==> config.mk <==
export PLATFORM = asap7
export DESIGN_NAME = prm_edge_mask_packer
export DESIGN_NICKNAME = d
export VERILOG_FILES = /design/src/rtl/prm_pkg.sv /design/src/rtl/prm_popcount.sv /design/src/rtl/prm_edge_mask_packer.sv
export SDC_FILE = /design/constraint.sdc
export NUM_CORES = 2
export LEC_CHECK = 0
export ABC_CLOCK_PERIOD_IN_PS = 4050
export BUFFER_PORTS_ARGS = -buffer_cell BUFx2_ASAP7_75t_R
export CORE_ASPECT_RATIO = 1.2
export CORE_MARGIN = 1.5
export CORE_UTILIZATION = 52
export CORNER = TC
export CTS_CLUSTER_SIZE = 24
export DETAILED_ROUTE_END_ITERATION = 7
export GPL_TIMING_DRIVEN = 1
export MAX_ROUTING_LAYER = M5
export PLACE_DENSITY = 0.79
export SYNTH_ARGS = -nofsm -noshare
export SYNTH_HDL_FRONTEND = slang
export SYNTH_SLANG_ARGS = --single-unit
export TNS_END_PERCENT = 1
==> constraint.sdc <==
# times in ps, capacitances in fF
create_clock -name clk -period 4050 [get_ports clk]
set_input_delay 202.5 -clock clk [delete_from_list [all_inputs] [get_ports clk]]
set_output_delay 202.5 -clock clk [all_outputs]
set_load 2 [all_outputs]
==> src/rtl/prm_pkg.sv <==
// Shared constants and state encoding for the PRM edge-mask packer.
package prm_pkg;

    localparam int unsigned DEF_OBS_W      = 15;
    localparam int unsigned DEF_NUM_EDGES  = 1024;
    localparam int unsigned DEF_WORD_W     = 32;
    localparam int unsigned DEF_SETTLE_CYC = 2;

    localparam int unsigned DEF_NUM_WORDS  = DEF_NUM_EDGES / DEF_WORD_W;
    localparam int unsigned DEF_IDX_W      = (DEF_NUM_WORDS > 1) ? $clog2(DEF_NUM_WORDS) : 1;
    localparam int unsigned DEF_CNT_W      = $clog2(DEF_NUM_EDGES + 1);

    typedef enum logic [1:0] {
        ST_IDLE    = 2'd0,
        ST_SETTLE  = 2'd1,
        ST_CAPTURE = 2'd2,
        ST_STREAM  = 2'd3
    } prm_state_e;

endpackage

==> src/rtl/prm_popcount.sv <==
// Combinational set-bit counter for one packed output word.
module prm_popcount #(
    parameter  int unsigned WORD_W = 32,
    localparam int unsigned CNT_W  = $clog2(WORD_W + 1)
) (
    input  logic [WORD_W-1:0] i_data,
    output logic [CNT_W-1:0]  o_cnt
);

    // Sum of all bits; synthesis balances this into an adder tree.
    always_comb begin
        o_cnt = '0;
        for (int unsigned i = 0; i < WORD_W; i++) begin
            o_cnt = o_cnt + CNT_W'(i_data[i]);
        end
    end

endmodule

==> src/rtl/prm_edge_mask_packer.sv <==
// Registers an obstacle code for the checker array, waits for the checkers
// to settle, snapshots the edge mask and streams it out as packed words
// while counting blocked edges.
module prm_edge_mask_packer
    import prm_pkg::*;
#(
    parameter  int unsigned NUM_EDGES  = DEF_NUM_EDGES,
    parameter  int unsigned WORD_W     = DEF_WORD_W,
    parameter  int unsigned SETTLE_CYC = DEF_SETTLE_CYC,
    parameter  int unsigned OBS_W      = DEF_OBS_W,
    localparam int unsigned NUM_WORDS  = NUM_EDGES / WORD_W,
    localparam int unsigned IDX_W      = (NUM_WORDS > 1) ? $clog2(NUM_WORDS) : 1,
    localparam int unsigned CNT_W      = $clog2(NUM_EDGES + 1)
) (
    input  logic                 clk,
    input  logic                 rst,
    input  logic                 obs_valid,
    output logic                 obs_ready,
    input  logic [OBS_W-1:0]     obs_code,
    output logic [OBS_W-1:0]     chk_code,
    input  logic [NUM_EDGES-1:0] edge_mask_vec,
    output logic                 out_valid,
    input  logic                 out_ready,
    output logic [WORD_W-1:0]    out_data,
    output logic [IDX_W-1:0]     out_idx,
    output logic                 out_last,
    output logic [CNT_W-1:0]     blocked_cnt,
    output logic                 scan_done
);

    localparam int unsigned PC_W = $clog2(WORD_W + 1);
    localparam int unsigned SC_W = $clog2(SETTLE_CYC + 1);

    prm_state_e           r_state;
    logic [OBS_W-1:0]     r_chk_code;
    logic                 r_obs_ready;
    logic                 r_out_valid;
    logic                 r_out_last;
    logic                 r_scan_done;
    logic [IDX_W-1:0]     r_idx;
    logic [CNT_W-1:0]     r_cnt;
    logic [SC_W-1:0]      r_settle;
    logic [NUM_EDGES-1:0] r_snap;

    logic [WORD_W-1:0]    w_out_data;
    logic [PC_W-1:0]      w_pop;
    logic                 w_fire;

    // Word mux straight from the snapshot: stable for as long as r_idx holds.
    assign w_out_data = r_snap[r_idx * WORD_W +: WORD_W];
    assign w_fire     = r_out_valid & out_ready;

    prm_popcount #(
        .WORD_W (WORD_W)
    ) u_popcount (
        .i_data (w_out_data),
        .o_cnt  (w_pop)
    );

    // Scan sequencer: accept code, settle, capture, stream words.
    always_ff @(posedge clk or posedge rst) begin
        if (rst) begin
            r_state     <= ST_IDLE;
            r_chk_code  <= '0;
            r_obs_ready <= 1'b1;
            r_out_valid <= 1'b0;
            r_out_last  <= 1'b0;
            r_scan_done <= 1'b0;
            r_idx       <= '0;
            r_cnt       <= '0;
            r_settle    <= '0;
            r_snap      <= '0;
        end else begin
            r_scan_done <= 1'b0;
            case (r_state)
                ST_IDLE: begin
                    if (obs_valid && r_obs_ready) begin
                        r_chk_code  <= obs_code;
                        r_cnt       <= '0;
                        r_settle    <= SC_W'(SETTLE_CYC - 1);
                        r_obs_ready <= 1'b0;
                        r_state     <= ST_SETTLE;
                    end
                end
                ST_SETTLE: begin
                    if (r_settle == '0) begin
                        r_state <= ST_CAPTURE;
                    end else begin
                        r_settle <= r_settle - 1'b1;
                    end
                end
                ST_CAPTURE: begin
                    r_snap      <= edge_mask_vec;
                    r_idx       <= '0;
                    r_out_last  <= (NUM_WORDS == 1);
                    r_out_valid <= 1'b1;
                    r_state     <= ST_STREAM;
                end
                ST_STREAM: begin
                    if (w_fire) begin
                        r_cnt <= r_cnt + CNT_W'(w_pop);
                        if (r_out_last) begin
                            r_out_valid <= 1'b0;
                            r_out_last  <= 1'b0;
                            r_scan_done <= 1'b1;
                            r_obs_ready <= 1'b1;
                            r_state     <= ST_IDLE;
                        end else begin
                            r_idx      <= r_idx + 1'b1;
                            r_out_last <= (r_idx == IDX_W'(NUM_WORDS - 2));
                        end
                    end
                end
                default: begin
                    r_state <= ST_IDLE;
                end
            endcase
        end
    end

    assign obs_ready   = r_obs_ready;
    assign chk_code    = r_chk_code;
    assign out_valid   = r_out_valid;
    assign out_data    = w_out_data;
    assign out_idx     = r_idx;
    assign out_last    = r_out_last;
    assign blocked_cnt = r_cnt;
    assign scan_done   = r_scan_done;

endmodule

==> metrics.csv <==
stage;metric;value;unit
cts;clock-root-buffer;BUFx16f;
critical_path;cp.depth;30;
route;drtPass1Iterations;5;
cells_and_area;final_common_cell;BUFx2;
cts;htree_levels;2;
timing;setup_violations;0;
synth;synth_top_flop_cell;DFFASRHQNx1;
critical_path;crit_buf_inv;8;
floorplanning;io_pins;1110;
synth;yosysUniqueCellTypes;40;
timing;fmax;0.634;GHz
floorplanning;start_util;0.525;
cts;clk_latency;100;ps
route;antenna_left;0;
critical_path;slowest_delay;95;ps
cells_and_area;nNetsFinal;8779;
cells_and_area;drive_gt1_frac;0.381;
timing;slew_violations;285;
timing;skew;13.8;ps
floorplanning;fp.coreArea;0.00159;sq mm
cts;cts.reportedPaths.clkPinSlew;17;ps
synth;avgSynthCellArea;0.141;sq um
route;post_drt_wl_per_cell;3.30;microns
cells_and_area;final_cell_mix;BUFx2, DFFASRHQNx1, TIEHIx1;
place;gp_congestion;0.721;
critical_path;end_kind;flip-flop;
global_route;grtUsageTotal;0.216;
synth;syn_area;833;sq um
timing;fin_tns_setup;0;ps
outcome;violations;max-slew violations;
cts;postCtsSetupBuffers;0;
timing;fin_crit;1578;ps
timing;finalCritPeriodShare;0.390;
cts;cts_tree;built;
critical_path;worst_ep_arrival_time;1667;ps
timing;slew_headroom;-0.256;
route;wl_m2;8.54;mm
critical_path;worst_ep_required_time;4138;ps
floorplanning;die_w;39.5;microns
synth;async_reset_ff_frac;1.00;
cts;holdBufCountCts;0;
cts;cts_num_sinks;1063;
global_route;overflow;0;
timing;tightest_slew;402;ps
synth;ys_ff_latch;1063;
floorplanning;placementRows;161;
cts;cts_buffer_depth;3;
floorplanning;die_area;0.00185;sq mm
critical_path;cp_max_fo;144;
global_route;grt_max_degree;188;
synth;syn-instance-count;5917;
cts;cts_buffers;57;
floorplanning;die_h;46.8;microns
critical_path;path_class;flip-flop to flip-flop;
global_route;grt_pass1_vias;56608;
place;placement.io_buffers;1109;
route;wl_m4;5.96;mm
critical_path;critPathMostFrequentCell;FAx1;
cells_and_area;n_antenna_cell;0;
synth;ys_seq_area_frac;0.484;
route;wl_m3;11.4;mm
route;vias;66747;
outcome;status;complete, but fails checks;
critical_path;critical-path-top-delay-family;adder cells;
route;drc;0;
cells_and_area;area_delta_synth_final;17.2;%
critical_path;crit_slowest_cell;BUFx3;
critical_path;worst-r2r-cell-count;30;
timing;hold_violations;0;
synth;ys_warn_count;1;
cts;post_cts_resized;0;
flow_run;max_cap_violations;0;
critical_path;cp-start-kind;flip-flop;
route;wirelength;26.9;mm
min_path;hp-class;flip-flop to flip-flop;
route;via_per_inst;8.18;
timing;rsz0062_at_grt;no;
global_route;grt_pass1_wl;37.6;mm
route;drt_iter0_markers;2365;
min_path;hold-path-cell-count;1;
place;dp.final_hpwl;19.6;mm
==> kinds of logic (layout without fill, tap and decap cells) <==
kind of cell,after synthesis,after routing,share of synthesized area
AO/OA/AOI/OAI,1607,1607,0.207
XOR/XNOR,15,15,0.00297
adder cells (fa/ha/maj),32,32,0.00731
buffers and inverters,1111,1889,0.0782
flip-flops,1063,1063,0.484
other,1,1063,0.0000525
AND/OR/NAND/NOR,2088,2088,0.221
==> worst reg2reg max path: cells and delay by family (launching register included) <==
| kind | cells | stage delay (ps) |
|---|---|---|
| DFF | 1 | 66 |
| AOI/OAI and AO/OA | 4 | 144 |
| adders and majority gates | 10 | 615 |
| buffers and inverters | 8 | 427 |
| and+or+nand+nor | 8 | 314 |
==> state kept, by name (all words and copies together), names as in the netlist <==
| name | cells |
|---|---|
| out_last | 1 |
| r_snap | 1024 |
| r_settle | 2 |
| chk_code | 15 |
| scan_done | 1 |
| out_valid | 1 |
| obs_ready | 1 |
| out_idx | 5 |
| r_state | 2 |
| blocked_cnt | 11 |
==> final timing paths <==
kind	end	startpoint	slack [ps]
min in group asynchronous	r_snap[523]$_DFFE_PP0P_	rst	115
max	blocked_cnt[5]$_DFFE_PP0P_	out_idx[1]$_DFFE_PP0P_	2472
min	out_valid$_DFFE_PP0P_	out_valid$_DFFE_PP0P_	58
min reg2reg	out_valid$_DFFE_PP0P_	out_valid$_DFFE_PP0P_	58
max in group asynchronous	r_snap[443]$_DFFE_PP0P_	rst	3388
max reg2reg	blocked_cnt[5]$_DFFE_PP0P_	out_idx[1]$_DFFE_PP0P_	2472
==> layout make-up <==
type / count / area [sq um]
multi-input combinational: 3742 / 365
sequential: 1063 / 403
timing repair buffer: 1181 / 92.2
clock buffer: 89 / 29.7
tie: 1063 / 46.5
tap: 403 / 11.8
clock inverter: 17 / 1.75
inverter: 602 / 26.9
fill: 8118 / 610
==> synthesized netlist by cell type, types with 3 or more instances <==
cell type       n  share of area
DFFASRHQNx1  1063           0.48
NAND2x1      1049           0.11
OA21x2       1047           0.13
OR3x1         835          0.088
INVx1         580          0.030
OA211x2       519          0.073
BUFx2         468          0.041
AND3x1        137          0.014
FAx1           26         0.0064
BUFx3          24         0.0025
AND2x2         23         0.0024
INVx2          22         0.0015
NAND2x2        22         0.0038
AO21x1         16         0.0017
OAI21x1        14         0.0020
BUFx6f         10         0.0017
XNOR2x2         8         0.0015
BUFx4f          7        0.00098
MAJx2           6        0.00094
OR2x2           6        0.00063
NOR2x1          5        0.00052
XNOR2x1         5         0.0010
OR4x1           3        0.00037
==> layer usage <==
metal | vias up | part of all wire | track usage
M4 | 661 | 0.22 | 0.0923
M6 | 0 | 0 | -
M1 | 22285 | - | -
M7 | - | 0 | -
M2 | 36594 | 0.32 | 0.415
M3 | 7207 | 0.42 | 0.287
M5 | 0 | 0.038 | 0.0375
==> stage by stage <==
| stage | area, sq um | worst slack, ps | hold WS [ps] | cells | utilization |
|---|---|---|---|---|---|
| after global routing | 977 | 2452 | 59.1 | 8160 | 0.616 |
| final | 977 | 2472 | 57.6 | 8160 | 0.616 |
| after floorplan | 880 | 1829 | 55.1 | 6979 | - |
| after detailed placement | 941 | 2484 | 57.7 | 8045 | 0.593 |
| after global placement | 941 | 2493 | 56.7 | 8045 | 0.593 |
| after CTS | 973 | 2473 | 57.4 | 8151 | 0.613 |
Power is left out: the tool's default activity adds up to more than one toggle a clock period on the data nets, which glitch-free logic cannot reach.
